==> src/rtl/scroll_key_conditioner.sv <==
// Purpose: synchronize, debounce and auto-repeat two raw pushbuttons into one-cycle step pulses.
// Latency: press pulse is registered DEBOUNCE_CYCLES+3 edges after the raw key first reads pressed.
// Backpressure: none; pulses are fire-and-forget and both channels may pulse in the same cycle.

module scroll_key_channel #(
  parameter int DEBOUNCE_CYCLES = 250000,
  parameter int HOLD_CYCLES     = 25000000,
  parameter int REPEAT_CYCLES   = 5000000,
  parameter int REPEAT_EN       = 1,
  parameter int ACTIVE_LOW      = 1
) (
  input  logic clk,
  input  logic rst_n,
  input  logic i_key,
  output logic o_pulse
);

  typedef enum logic [2:0] {
    S_IDLE,
    S_PRESS_WAIT,
    S_HELD,
    S_REPEAT,
    S_RELEASE_WAIT
  } state_t;

  localparam int MAX_DH = (DEBOUNCE_CYCLES > HOLD_CYCLES) ? DEBOUNCE_CYCLES : HOLD_CYCLES;
  localparam int MAX_C  = (MAX_DH > REPEAT_CYCLES) ? MAX_DH : REPEAT_CYCLES;
  localparam int CW     = $clog2(MAX_C + 1);

  localparam logic [CW-1:0] L_DEB  = CW'(DEBOUNCE_CYCLES);
  localparam logic [CW-1:0] L_HOLD = CW'(HOLD_CYCLES);
  localparam logic [CW-1:0] L_REP  = CW'(REPEAT_CYCLES);
  localparam logic [CW-1:0] L_ONE  = CW'(1);
  localparam logic [CW-1:0] L_ZERO = '0;
  localparam logic          L_REPEAT_ON   = (REPEAT_EN != 0);
  // Raw level the pin shows while the button is not pressed.
  localparam logic          L_RELEASED_LVL = (ACTIVE_LOW != 0);

  logic          r_sync1;
  logic          r_sync2;
  state_t        r_state;
  logic [CW-1:0] r_cnt;
  logic          r_pulse;

  state_t        w_state_nxt;
  logic [CW-1:0] w_cnt_nxt;
  logic [CW-1:0] w_cnt_inc;
  logic          w_pulse_nxt;
  logic          w_pressed;

  // Two-flop synchronizer on the raw level; reset parks it at the released level.
  always_ff @(posedge clk or negedge rst_n) begin
    if (!rst_n) begin
      r_sync1 <= L_RELEASED_LVL;
      r_sync2 <= L_RELEASED_LVL;
    end else begin
      r_sync1 <= i_key;
      r_sync2 <= r_sync1;
    end
  end

  // Polarity normalized after synchronization: 1 means pressed.
  assign w_pressed = r_sync2 ^ L_RELEASED_LVL;
  assign w_cnt_inc = r_cnt + L_ONE;

  // State, counter and registered pulse.
  always_ff @(posedge clk or negedge rst_n) begin
    if (!rst_n) begin
      r_state <= S_IDLE;
      r_cnt   <= L_ZERO;
      r_pulse <= 1'b0;
    end else begin
      r_state <= w_state_nxt;
      r_cnt   <= w_cnt_nxt;
      r_pulse <= w_pulse_nxt;
    end
  end

  // Debounce / hold / repeat decisions; a release always wins over a pending pulse.
  always_comb begin
    w_state_nxt = r_state;
    w_cnt_nxt   = r_cnt;
    w_pulse_nxt = 1'b0;
    case (r_state)
      S_IDLE: begin
        if (w_pressed) begin
          w_state_nxt = S_PRESS_WAIT;
          w_cnt_nxt   = L_ONE;
        end
      end
      S_PRESS_WAIT: begin
        if (!w_pressed) begin
          w_state_nxt = S_IDLE;
          w_cnt_nxt   = L_ZERO;
        end else if (r_cnt == L_DEB) begin
          w_state_nxt = S_HELD;
          w_cnt_nxt   = L_ONE;
          w_pulse_nxt = 1'b1;
        end else begin
          w_cnt_nxt = w_cnt_inc;
        end
      end
      S_HELD: begin
        if (!w_pressed) begin
          w_state_nxt = S_RELEASE_WAIT;
          w_cnt_nxt   = L_ONE;
        end else if (L_REPEAT_ON && (r_cnt == L_HOLD)) begin
          w_state_nxt = S_REPEAT;
          w_cnt_nxt   = L_ONE;
          w_pulse_nxt = 1'b1;
        end else if (r_cnt != L_HOLD) begin
          // Without repeat the count parks at HOLD_CYCLES instead of wrapping.
          w_cnt_nxt = w_cnt_inc;
        end
      end
      S_REPEAT: begin
        if (!w_pressed) begin
          w_state_nxt = S_RELEASE_WAIT;
          w_cnt_nxt   = L_ONE;
        end else if (r_cnt == L_REP) begin
          w_cnt_nxt   = L_ONE;
          w_pulse_nxt = 1'b1;
        end else begin
          w_cnt_nxt = w_cnt_inc;
        end
      end
      S_RELEASE_WAIT: begin
        if (w_pressed) begin
          // Bounce on release returns to HELD silently; it never produces a step.
          w_state_nxt = S_HELD;
          w_cnt_nxt   = L_ONE;
        end else if (r_cnt == L_DEB) begin
          w_state_nxt = S_IDLE;
          w_cnt_nxt   = L_ZERO;
        end else begin
          w_cnt_nxt = w_cnt_inc;
        end
      end
      default: begin
        w_state_nxt = S_IDLE;
        w_cnt_nxt   = L_ZERO;
      end
    endcase
  end

  assign o_pulse = r_pulse;

endmodule

module scroll_key_conditioner #(
  parameter int DEBOUNCE_CYCLES = 250000,
  parameter int HOLD_CYCLES     = 25000000,
  parameter int REPEAT_CYCLES   = 5000000,
  parameter int REPEAT_EN       = 1,
  parameter int ACTIVE_LOW      = 1
) (
  input  logic clk,
  input  logic reset,
  input  logic keyLeft,
  input  logic keyRight,
  output logic pulseLeft,
  output logic pulseRight
);

  // Left and right channels are identical and independent; no arbitration between them.
  scroll_key_channel #(
    .DEBOUNCE_CYCLES (DEBOUNCE_CYCLES),
    .HOLD_CYCLES     (HOLD_CYCLES),
    .REPEAT_CYCLES   (REPEAT_CYCLES),
    .REPEAT_EN       (REPEAT_EN),
    .ACTIVE_LOW      (ACTIVE_LOW)
  ) u_left (
    .clk     (clk),
    .rst_n   (reset),
    .i_key   (keyLeft),
    .o_pulse (pulseLeft)
  );

  scroll_key_channel #(
    .DEBOUNCE_CYCLES (DEBOUNCE_CYCLES),
    .HOLD_CYCLES     (HOLD_CYCLES),
    .REPEAT_CYCLES   (REPEAT_CYCLES),
    .REPEAT_EN       (REPEAT_EN),
    .ACTIVE_LOW      (ACTIVE_LOW)
  ) u_right (
    .clk     (clk),
    .rst_n   (reset),
    .i_key   (keyRight),
    .o_pulse (pulseRight)
  );

endmodule
==> config.mk <==
export PLATFORM = ihp-sg13g2
export DESIGN_NAME = scroll_key_conditioner
export DESIGN_NICKNAME = d
export VERILOG_FILES = /design/src/rtl/scroll_key_conditioner.sv
export SDC_FILE = /design/constraint.sdc
export NUM_CORES = 1
export LEC_CHECK = 0
export BUFFER_PORTS_ARGS = -buffer_cell sg13g2_buf_4
export CAP_MARGIN = 0
export CORE_MARGIN = 30
export CORE_UTILIZATION = 46
export DETAILED_ROUTE_END_ITERATION = 8
export PLACE_DENSITY = 0.76
export SYNTH_ARGS = -nofsm -noshare
export SYNTH_HDL_FRONTEND = slang
export SYNTH_SLANG_ARGS = --single-unit
==> constraint.sdc <==
create_clock -name clk -period 1.41 [get_ports clk]
set_clock_uncertainty 0.2 [all_clocks]
set_input_delay 0.0705 -clock clk [delete_from_list [all_inputs] [get_ports clk]]
set_output_delay 0.0705 -clock clk [all_outputs]
set_load 0.01 [all_outputs]
==> ihp-sg13g2_excerpts/config.mk <==
# Excerpt of ihp-sg13g2/config.mk
# The design's config.mk overrides what is set with ?=.
export DONT_USE_CELLS += \
sg13g2_lgcp_1 \
sg13g2_sighold \
sg13g2_slgcp_1 \
sg13g2_dfrbp_2
export MIN_ROUTING_LAYER    ?= Metal2
export MAX_ROUTING_LAYER    ?= Metal5
==> ihp-sg13g2_excerpts/tech.lef <==
# Excerpt of ihp-sg13g2/lef/sg13g2_tech.lef
LAYER Metal2
  TYPE ROUTING ;
  DIRECTION VERTICAL ;
  PITCH 0.48 ;
  WIDTH 0.20 ;
END Metal2
LAYER Metal3
  TYPE ROUTING ;
  DIRECTION HORIZONTAL ;
  PITCH 0.42 ;
  WIDTH 0.20 ;
END Metal3
LAYER Metal4
  TYPE ROUTING ;
  DIRECTION VERTICAL ;
  PITCH 0.48 ;
  WIDTH 0.20 ;
END Metal4
LAYER Metal5
  TYPE ROUTING ;
  DIRECTION HORIZONTAL ;
  PITCH 0.42 ;
  WIDTH 0.20 ;
END Metal5
# Excerpt of ihp-sg13g2/lef/sg13g2_stdcell.lef
SITE CoreSite
  CLASS CORE ;
  SIZE 0.48 BY 3.78 ;
END CoreSite
==> ihp-sg13g2_excerpts/setRC.tcl <==
# Excerpt of ihp-sg13g2/setRC.tcl
# Resistance in kohm and capacitance in pF, per um of wire. Final timing uses extracted values instead.
set_layer_rc -layer Metal2 -resistance 2.53519E-03 -capacitance 1.69121E-04
set_layer_rc -layer Metal3 -resistance 1.54329E-03 -capacitance 1.82832E-04
set_layer_rc -layer Metal4 -resistance 6.31424E-04 -capacitance 1.66454E-04
set_layer_rc -layer Metal5 -resistance 6.84051E-04 -capacitance 8.57431E-05
set_wire_rc -signal -resistance 2.07259E-03 -capacitance 1.73072E-04
set_wire_rc -clock -resistance 2.48603E-03 -capacitance 1.44812E-04
==> ihp-sg13g2_excerpts/cells.lib <==
/* Excerpt of the cell library that the flow read, with its values unchanged. Cells: for some kinds
   of gate, the type with the most total area after synthesis. Some cells of the worst setup path
   after synthesis are included. Some of that path's arcs have their delay table, with only the
   index points near the path's slews and loads. Of an arc's conditions, only those that set its
   delay on the path are kept. Further tables are examples, with their first few index points only.
   Everything else is left out. */
/* ihp-sg13g2/lib/sg13g2_stdcell_typ_1p20V_25C.lib */
library (sg13g2_stdcell_typ_1p20V_25C) {
  delay_model : table_lookup;
  capacitive_load_unit (1,pf);
  leakage_power_unit : "1pW";
  time_unit : "1ns";
  voltage_unit : "1V";
  nom_temperature : 25;
  nom_voltage : 1.2;
  operating_conditions (sg13g2_stdcell_typ_1p20V_25C) {
    process : 1;
    temperature : 25;
    voltage : 1.2;
  }
  lu_table_template (TIMING_DELAY_7x7ds1) {
    variable_1 : input_net_transition;
    variable_2 : total_output_net_capacitance;
  }
  power_lut_template (passive_POWER_7x1ds1) {
    variable_1 : input_transition_time;
  }
  cell (sg13g2_a21o_1) {
    area : 12.7008;
    pin (X) {
      direction : "output";
      function : "((A1*A2)+B1)";
      timing () {
        related_pin : "A2";
        timing_sense : positive_unate;
        timing_type : combinational;
        when : "!B1";
        cell_fall (TIMING_DELAY_7x7ds1) {
          index_1 ("0.0186, 0.0966, 0.174");
          index_2 ("0.001, 0.0234");
          values ( \
            "0.100553, 0.165033", \
            "0.131804, 0.196942", \
            "0.153553, 0.220067" \
          );
        }
      }
    }
    pin (A1) {
      direction : "input";
      capacitance : 0.00271758;
    }
    pin (A2) {
      direction : "input";
      capacitance : 0.00280734;
    }
    pin (B1) {
      direction : "input";
      capacitance : 0.00263163;
    }
  }
  cell (sg13g2_a21oi_1) {
    area : 9.072;
    cell_leakage_power : 114.477;
    pin (Y) {
      direction : "output";
      function : "!((A1*A2)+B1)";
    }
    pin (A1) {
      direction : "input";
      capacitance : 0.00301392;
    }
    pin (A2) {
      direction : "input";
      capacitance : 0.00304949;
    }
    pin (B1) {
      direction : "input";
      capacitance : 0.00287829;
    }
  }
  cell (sg13g2_buf_8) {
    area : 23.5872;
    pin (X) {
      direction : "output";
      function : "A";
      timing () {
        related_pin : "A";
        timing_sense : positive_unate;
        timing_type : combinational;
        cell_fall (TIMING_DELAY_7x7ds1) {
          index_1 ("0.0186, 0.0966, 0.174");
          index_2 ("0.001, 0.1872, 0.312");
          values ( \
            "0.0630408, 0.128584, 0.164302", \
            "0.100198, 0.166951, 0.202729", \
            "0.124937, 0.193854, 0.229647" \
          );
        }
      }
    }
    pin (A) {
      direction : "input";
      capacitance : 0.00856578;
    }
  }
  cell (sg13g2_dfrbpq_1) {
    area : 48.9888;
    cell_leakage_power : 510.516;
    pin (Q) {
      direction : "output";
      function : "IQ";
    }
    pin (CLK) {
      direction : "input";
      capacitance : 0.00276968;
      internal_power () {
        rise_power (passive_POWER_7x1ds1) {
          index_1 ("0.0186, 0.0966, 0.174");
          values ( \
            "0.0110468, 0.0106605, 0.0106869" \
          );
        }
      }
    }
    pin (D) {
      direction : "input";
      capacitance : 0.00141962;
    }
    pin (RESET_B) {
      direction : "input";
      capacitance : 0.00508666;
    }
    ff (IQ,IQN) {
      clear : "RESET_B'";
      clocked_on : "CLK";
      next_state : "D";
    }
  }
  cell (sg13g2_nand2_1) {
    area : 7.2576;
    cell_leakage_power : 81.2456;
    pin (Y) {
      direction : "output";
      function : "!(A*B)";
    }
    pin (A) {
      direction : "input";
      capacitance : 0.00288593;
    }
    pin (B) {
      direction : "input";
      capacitance : 0.00297812;
    }
  }
  cell (sg13g2_nand4_1) {
    area : 10.8864;
    pin (Y) {
      direction : "output";
      function : "!(A*B*C*D)";
      timing () {
        related_pin : "A";
        timing_sense : negative_unate;
        timing_type : combinational;
        cell_fall (TIMING_DELAY_7x7ds1) {
          index_1 ("0.0186, 0.0966, 0.174, 0.3294");
          index_2 ("0.001, 0.0234, 0.039");
          values ( \
            "0.0571422, 0.23621, 0.358715", \
            "0.0832838, 0.269501, 0.392465", \
            "0.101703, 0.302745, 0.426483", \
            "0.128065, 0.362824, 0.492718" \
          );
        }
      }
    }
    pin (A) {
      direction : "input";
      capacitance : 0.00287103;
    }
    pin (B) {
      direction : "input";
      capacitance : 0.00301034;
    }
    pin (C) {
      direction : "input";
      capacitance : 0.00302907;
    }
    pin (D) {
      direction : "input";
      capacitance : 0.00299934;
    }
  }
  cell (sg13g2_nor2_1) {
    area : 7.2576;
    cell_leakage_power : 82.9235;
    pin (Y) {
      direction : "output";
      function : "!(A+B)";
    }
    pin (A) {
      direction : "input";
      capacitance : 0.00304068;
    }
    pin (B) {
      direction : "input";
      capacitance : 0.00291906;
    }
  }
  cell (sg13g2_nor3_2) {
    area : 16.3296;
    pin (Y) {
      direction : "output";
      function : "!(A+B+C)";
      timing () {
        related_pin : "C";
        timing_sense : negative_unate;
        timing_type : combinational;
        cell_rise (TIMING_DELAY_7x7ds1) {
          index_1 ("0.0186, 0.0966, 0.174");
          index_2 ("0.001, 0.0468, 0.078");
          values ( \
            "0.0462979, 0.253526, 0.390759", \
            "0.0695274, 0.282839, 0.420789", \
            "0.0837911, 0.313448, 0.451341" \
          );
        }
      }
    }
    pin (A) {
      direction : "input";
      capacitance : 0.00575969;
    }
    pin (B) {
      direction : "input";
      capacitance : 0.0057518;
    }
    pin (C) {
      direction : "input";
      capacitance : 0.00557185;
    }
  }
  cell (sg13g2_or4_1) {
    area : 14.5152;
    pin (X) {
      direction : "output";
      function : "(A+B+C+D)";
      timing () {
        related_pin : "A";
        timing_sense : positive_unate;
        timing_type : combinational;
        cell_fall (TIMING_DELAY_7x7ds1) {
          index_1 ("0.0186, 0.0966, 0.174");
          index_2 ("0.001, 0.0234");
          values ( \
            "0.186325, 0.273292", \
            "0.21251, 0.299456", \
            "0.231399, 0.318971" \
          );
        }
      }
    }
    pin (A) {
      direction : "input";
      capacitance : 0.00258785;
    }
    pin (B) {
      direction : "input";
      capacitance : 0.00249715;
    }
    pin (C) {
      direction : "input";
      capacitance : 0.00246439;
    }
    pin (D) {
      direction : "input";
      capacitance : 0.00238229;
    }
  }
  cell (sg13g2_xor2_1) {
    area : 14.5152;
    cell_leakage_power : 184.817;
    pin (X) {
      direction : "output";
      function : "(A^B)";
    }
    pin (A) {
      direction : "input";
      capacitance : 0.00574527;
    }
    pin (B) {
      direction : "input";
      capacitance : 0.00513561;
    }
  }
}
Word level (Yosys, flattened, before mapping)
Index checks and enable logic that the tools add are counted.
{"block": "totals", "ff_bits": 62, "latchBits": 0, "mem_bits_rw": 0, "mem_bits_ro": 0, "out_inout_bits": 2, "n_memories": 0}
{"block": "op_classes", "n_addsub": 2, "mul": 0, "div_mod_pow": 0, "n_lt_le_gt_ge": 0, "eq_ne": 28, "n_shift": 0, "n_mux": 54, "n_bitwise": 0, "n_reduce_logical": 6}
{"op": "2-to-1 mux 25 bit", "n": 20}
{"op": "one-hot mux 25 bit (5 select lines)", "n": 2}
{"op": "adder 25 x 1 -> 25 bit, second input constant", "n": 2}
{"op": "equality test 25 x 18 -> 1 bit, second input constant", "n": 2}
{"op": "equality test 25 x 23 -> 1 bit, second input constant", "n": 2}
{"op": "equality test 25 bit, second input constant", "n": 2}
{"op": "inequality test 25 bit, second input constant", "n": 2}
{"op": "2-to-1 mux 3 bit", "n": 16}
{"op": "one-hot mux 3 bit (5 select lines)", "n": 2}
{"op": "equality test 3 x 2 -> 1 bit, second input constant", "n": 4}
{"op": "2-to-1 mux 1 bit", "n": 12}
{"op": "inequality test 3 x 1 -> 1 bit, second input constant", "n": 4}
{"op": "AND reduction 5 bit", "n": 2}
{"op": "inequality test 4 x 1 -> 1 bit, second input constant", "n": 2}
{"op": "equality test 3 x 1 -> 1 bit, second input constant", "n": 2}
{"op": "equality test 3 bit, second input constant", "n": 2}
{"op": "zero test 3 bit", "n": 2}
{"op": "inequality test 3 bit, second input constant", "n": 2}
{"op": "one-hot mux 1 bit (3 select lines)", "n": 2}
{"op": "inequality test 2 x 1 -> 1 bit, second input constant", "n": 2}
{"op": "inequality test 2 bit, second input constant", "n": 2}
{"op": "AND reduction 2 bit", "n": 2}

Logic depth before layout (Yosys ltp)
{"block": "depth", "ltp_word": 5, "ltp_mapped": 10}

Hierarchy
From an unflattened synthesis, not the netlist that was laid out.
{"block": "hier_totals", "cells_unflattened": 391, "area_unflattened_um2": 6382.9}
{"mod": "scroll_key_channel (u_left)", "n_inst": 1, "cells_per_inst": 198, "area_per_inst_um2": 3206.0, "seq_area_each_um2": 1518.7}
{"mod": "scroll_key_channel (u_right)", "n_inst": 1, "cells_per_inst": 193, "area_per_inst_um2": 3176.9, "seq_area_each_um2": 1518.7}

Worst setup path after synthesis
No wires, ideal clock.
{"block": "synth_path", "path_kind": "flip-flop to flip-flop", "start": "register u_right.r_cnt[3]", "end": "register u_right.r_cnt[14]", "t_arrival_ns": 1.192, "slack_ns": -0.101, "stages_incl_launch_ff": 8, "n_path_buf": 1, "period_less_slack_ns": 1.511, "path_cell_list": "dfrbpq_1 > buf_8 > or4_1 > nor3_2 > nand4_1 > a221oi_1 > a21oi_1 > a21o_1"}
{"block": "synth_via", "elab_chain_len": 5, "word_cells_on_any_way": 17}
{"element": "start, declared", "line_no": "42", "source": "logic [CW-1:0] r_cnt;"}
{"element": "start signal, assigned", "line_no": "74", "source": "r_cnt <= w_cnt_nxt;"}
{"element": "adder 25 x 1 -> 25 bit", "line_no": "64", "source": "assign w_cnt_inc = r_cnt + L_ONE;"}
{"element": "2-to-1 mux 25 bit", "line_no": "111", "source": "end else if (r_cnt != L_HOLD) begin"}
{"element": "2-to-1 mux 25 bit", "line_no": "107", "source": "end else if (L_REPEAT_ON && (r_cnt == L_HOLD)) begin"}
{"element": "2-to-1 mux 25 bit", "line_no": "104", "source": "if (!w_pressed) begin"}
{"element": "one-hot mux 25 bit (5 select lines)", "line_no": "84", "source": "case (r_state)"}
Parallel ways exist; a longest one is shown, timed or not. The select of a mux whose other input is x is not followed.
A chain may end at the register's enable or synchronous reset.

Worst setup path in the final report
{"block": "layout_path", "start": "register u_right.r_cnt[13]", "end": "register u_right.r_cnt[19]"}
The elaborated chain is that of the path after synthesis.

Cells and area after synthesis, for the excerpt's cell types
{"lib_cell": "dfrbpq_1", "n": 62, "area_um2": 3037.3}
{"lib_cell": "nor2_1", "n": 54, "area_um2": 391.9}
{"lib_cell": "xor2_1", "n": 22, "area_um2": 319.3}
{"lib_cell": "nand2_1", "n": 40, "area_um2": 290.3}
{"lib_cell": "nand4_1", "n": 23, "area_um2": 250.4}
{"lib_cell": "a21oi_1", "n": 24, "area_um2": 217.7}
{"lib_cell": "or4_1", "n": 7, "area_um2": 101.6}
{"lib_cell": "buf_8", "n": 2, "area_um2": 47.2}
{"lib_cell": "a21o_1", "n": 3, "area_um2": 38.1}
{"lib_cell": "nor3_2", "n": 2, "area_um2": 32.7}
{"lib_cell": "types not in the excerpt (20)", "n": 201, "area_um2": 1995.6}
{"lib_cell": "total", "n": 440, "area_um2": 6722.1}

Cell delays on the worst setup path before layout
No wires, ideal clock.
{"block": "synth_launch", "path_kind": "flip-flop to flip-flop", "launch_clk_at_ns": 0.0000}
{"lib_cell": "dfrbpq_1", "pins": "CLK->Q", "edges": "rise->fall", "input_transition_ns": 0.0000, "load_cap_pF": 0.0084, "cell_delay_ns": 0.1635, "t_out_ns": 0.1635}
{"lib_cell": "buf_8", "pins": "A->X", "edges": "fall->fall", "input_transition_ns": 0.0358, "load_cap_pF": 0.0219, "cell_delay_ns": 0.0786, "t_out_ns": 0.2421}
{"lib_cell": "or4_1", "pins": "A->X", "edges": "fall->fall", "input_transition_ns": 0.0244, "load_cap_pF": 0.0111, "cell_delay_ns": 0.2276, "t_out_ns": 0.4697}
{"lib_cell": "nor3_2", "pins": "C->Y", "edges": "fall->rise", "input_transition_ns": 0.0681, "load_cap_pF": 0.0111, "cell_delay_ns": 0.1074, "t_out_ns": 0.5771}
{"lib_cell": "nand4_1", "pins": "A->Y", "edges": "rise->fall", "input_transition_ns": 0.1110, "load_cap_pF": 0.0145, "cell_delay_ns": 0.2003, "t_out_ns": 0.7774}
{"lib_cell": "a221oi_1", "pins": "A1->Y", "edges": "fall->rise", "input_transition_ns": 0.1979, "load_cap_pF": 0.0061, "cell_delay_ns": 0.2062, "t_out_ns": 0.9836}
{"lib_cell": "a21oi_1", "pins": "A2->Y", "edges": "rise->fall", "input_transition_ns": 0.1467, "load_cap_pF": 0.0028, "cell_delay_ns": 0.0936, "t_out_ns": 1.0772}
{"lib_cell": "a21o_1", "pins": "A2->X", "edges": "fall->fall", "input_transition_ns": 0.0518, "load_cap_pF": 0.0014, "cell_delay_ns": 0.1151, "t_out_ns": 1.1923}
{"block": "synth_capture", "t_arrival_ns": 1.1923, "required_ns": 1.0911, "slack_ns": -0.1012}

==> impl_metrics.csv <==
group,metric,value,unit
power_and_ir_drop,power_density,475,nW/µm²
sta,worstMarginPinSlew,0.248,ns
setup_path,critPathBufInv,2,
setup_path,rr_worst_depth,8,
setup_path,ff2ff_setup_slack,-0.12,ns
synthesis,synthTopCellsByArea,"dfrbpq_1 (45%), nor2_1 (5.8%), xor2_1 (4.8%)",
clock_network,htree_levels,4,
sta,slew_headroom,0.901,
flow_run,cap_violations,0,
routing,via_per_inst,6.11,
sta,final_max_slew_viol_count,0,
synthesis,ys_ff_latch,62,
placement,gp_congestion,0.466,
synthesis,seq_area_frac_synth,0.452,
routing,postRouteAntennaNets,0,
layout,mostFrequentLayoutCell,"buf_1",
setup_path,startpoint,"u_right.r_cnt[13]",
sta,setup_tns,-2.70,ns
grt,antenna_found_initial,0,
floorplanning,rows,31,
power_and_ir_drop,max-vdd-ir-drop,5990,µV
sta,layout_setup_ws,-0.123,ns
setup_path,reg2reg_to,"u_right.r_cnt[19]",
setup_path,cp_slowest_cell,"or4_1",
hold_path,worstHoldPathType,"register to register",
synthesis,synth_nets,444,
routing,via_count,3823,
sta,post-route-period-util,1.09,
routing,postRouteWirelength,14.2,mm
floorplanning,tapcell.inserted,0,
clock_network,clockRootBuffer,"buf_4",
clock_network,clkLatencyLatePin,0.34,ns
grt,grt_pass1_wl,22.2,mm
clock_network,clock-sinks,62,
clock_network,path_clk_slew,0.03,ns
synthesis,avgSynthCellArea,15.3,µm²
routing,drc,0,
setup_path,crit_top_cell,"buf_2",
sta,setup_viol,45,
synthesis,syn_area,6720,µm²
setup_path,worstPathRequired,1.43,ns
synthesis,yosys_warnings,1,
grt,grtUsageTotal,0.0566,
layout,synthToLayoutAreaGrowth,30.1,%
routing,metal4_length,995,µm
grt,grt_pass1_vias,3702,
sta,hold_viol,0,
setup_path,crit_type,"register to register",
synthesis,yosysTopAreaCellShare,0.452,
setup_path,r2r-start,"u_right.r_cnt[13]",
clock_network,cts_tree,"built",
setup_path,max_stage_delay,0.24,ns
routing,wl_metal3,5.22,mm
placement,port_buffers,5,
layout,mostFrequentLayoutCells,"buf_1 (141), dfrbpq_1 (53), buf_2 (42)",
synthesis,synth_area_leader_cell,"dfrbpq_1",
sta,period_needed,1.53,ns
setup_path,cp_max_fo,3,
layout,final_nets,617,
setup_path,crit_cells,8,
sta,drv_fanout,1,
floorplanning,fp.dieArea,32700,µm²
clock_network,clk_path_buf_depth,2,
grt,grt_max_degree,17,
layout,diodes,0,
setup_path,start_kind,"register",
run_status,violations,"max-fanout violations, negative setup slack",
routing,firstDrtPassIters,5,
setup_path,crit_path_end_kind,"register",
setup_path,cpLargestDelayFamily,"simple AND/OR/NAND/NOR gates",
floorplanning,fp.dieH,181,µm
placement,post-place-cells,569,
placement,hpwl,10.2,mm
sta,rsz0062_at_grt,"yes",
sta,hold-worst-slack,0.0000121,ns
floorplanning,initial_core_util,0.476,
setup_path,endpoint,"u_right.r_cnt[19]",
setup_path,path_cells,"or4_1 > buf_2 > nor4_2 > a21oi_1 > or2_1 > nor3_2 > buf_2 > nor2b_1",
setup_path,crit_arrival,1.55,ns
floorplanning,io_pins,6,
synthesis,syn_inst,440,
grt,grt_overflow,0,
floorplanning,die_x,181,µm
run_status,outcome,"finished, violations left",
layout,layout.cells.non_filler,626,
layout,drive_gt1_frac,0.198,
power_and_ir_drop,p_leak,394,nW
routing,post_drt_wl_per_cell,22.7,µm
synthesis,synth.distinct_cells,30,
routing,drtIter0Drc,241,
sta,max_freq,0.652,GHz
floorplanning,core_area,14100,µm²
clock_network,cts_buffers,17,
routing,wl_metal2,8.00,mm
sequential cells by signal, summed over array words and instances, names as in the netlist, 3 cells and up:
signal / count
u_left.r_state: 3
u_left.r_cnt: 25
u_right.r_state: 3
u_right.r_cnt: 25
cell usage after synthesis:
master / number
a21o_1: 3
a21oi_1: 24
a221oi_1: 2
a22oi_1: 7
and2_1: 16
and3_1: 3
and4_1: 7
buf_1: 19
buf_2: 11
buf_4: 1
buf_8: 2
dfrbpq_1: 62
inv_1: 15
nand2_1: 40
nand2b_1: 13
nand3_1: 16
nand3b_1: 2
nand4_1: 23
nor2_1: 54
nor2b_1: 5
nor3_1: 10
nor3_2: 2
nor4_1: 13
nor4_2: 3
o21ai_1: 23
or2_1: 13
or3_1: 3
or4_1: 7
xnor2_1: 19
xor2_1: 22
report_power, final:
part	total (mW)	internal, mW	switching (mW)
sequential	2.42	2.41	0.0106
combinational	0.236	0.0997	0.137
clock	1.51	0.962	0.543
total	4.16	3.47	0.690
per-stage QoR:
step	power (mW)	setup slack [ns]	utilization	cell area (µm²)
finish	4.16	-0.123	0.620	8750
global route	4.28	-0.204	0.620	8750
CTS	4.15	-0.0964	0.601	8490
detailed placement	2.64	-0.169	0.547	7720
global placement	2.63	-0.132	0.547	7720
floorplan	2.55	-0.0960	-	6760
area by class of cell:
type                       instances  area [µm²]
clock inverter                     2        10.9
sequential                        62        3050
clock buffer                      30         486
fill                             714        5370
multi-input combinational        330        3500
inverter                          15        81.6
timing repair buffer             187        1620
worst register-to-register path: stages (launching register included):
cell	delay [ns]
dfrbpq_1	0.19
or4_1	0.24
buf_2	0.11
nor4_2	0.18
a21oi_1	0.10
or2_1	0.14
nor3_2	0.11
buf_2	0.13
nor2b_1	0.04
layer usage:
metal / vias to the layer above / global-route usage / part of all wire
Metal3: 180 / 0.0789 / 0.37
Metal4: 0 / 0.00160 / 0.070
Metal5: - / 0 / 0
Metal1: 1926 / - / -
Metal2: 1717 / 0.155 / 0.56
cells by family after synthesis:
| kind of cell | count (synthesis) | synth area share |
|---|---|---|
| xor+xnor | 41 | 0.0885 |
| flops | 62 | 0.452 |
| simple gates | 230 | 0.318 |
| buf+inv | 48 | 0.0567 |
| compound gates | 59 | 0.0847 |
how the worst min path moves through the flow:
stage	startpoint	endpoint	slack, ns	depth (start not counted)
5_1_grt	keyLeft	u_left.r_sync1	0.01	3
2_1_floorplan	keyLeft	u_left.r_sync1	-0.08	1
3_5_place_dp	u_left.r_sync1	u_left.r_sync2	-0.01	0
4_1_cts	u_right.r_sync1	u_right.r_sync2	0.002	0
3_3_place_gp	u_left.r_sync1	u_left.r_sync2	-0.01	0
6_report	u_right.r_sync1	u_right.r_sync2	0.00001	0
repair_timing:
item / CTS / global route
setup buffers: 14 / 11
hold endpoints to repair: 33 / 0
hold buffers: 4 / 0
resized for setup: 28 / 45
pin swaps: 40 / 41
setup endpoints to repair: 46 / 52
Note: power is estimated with default switching activity, not from simulation.
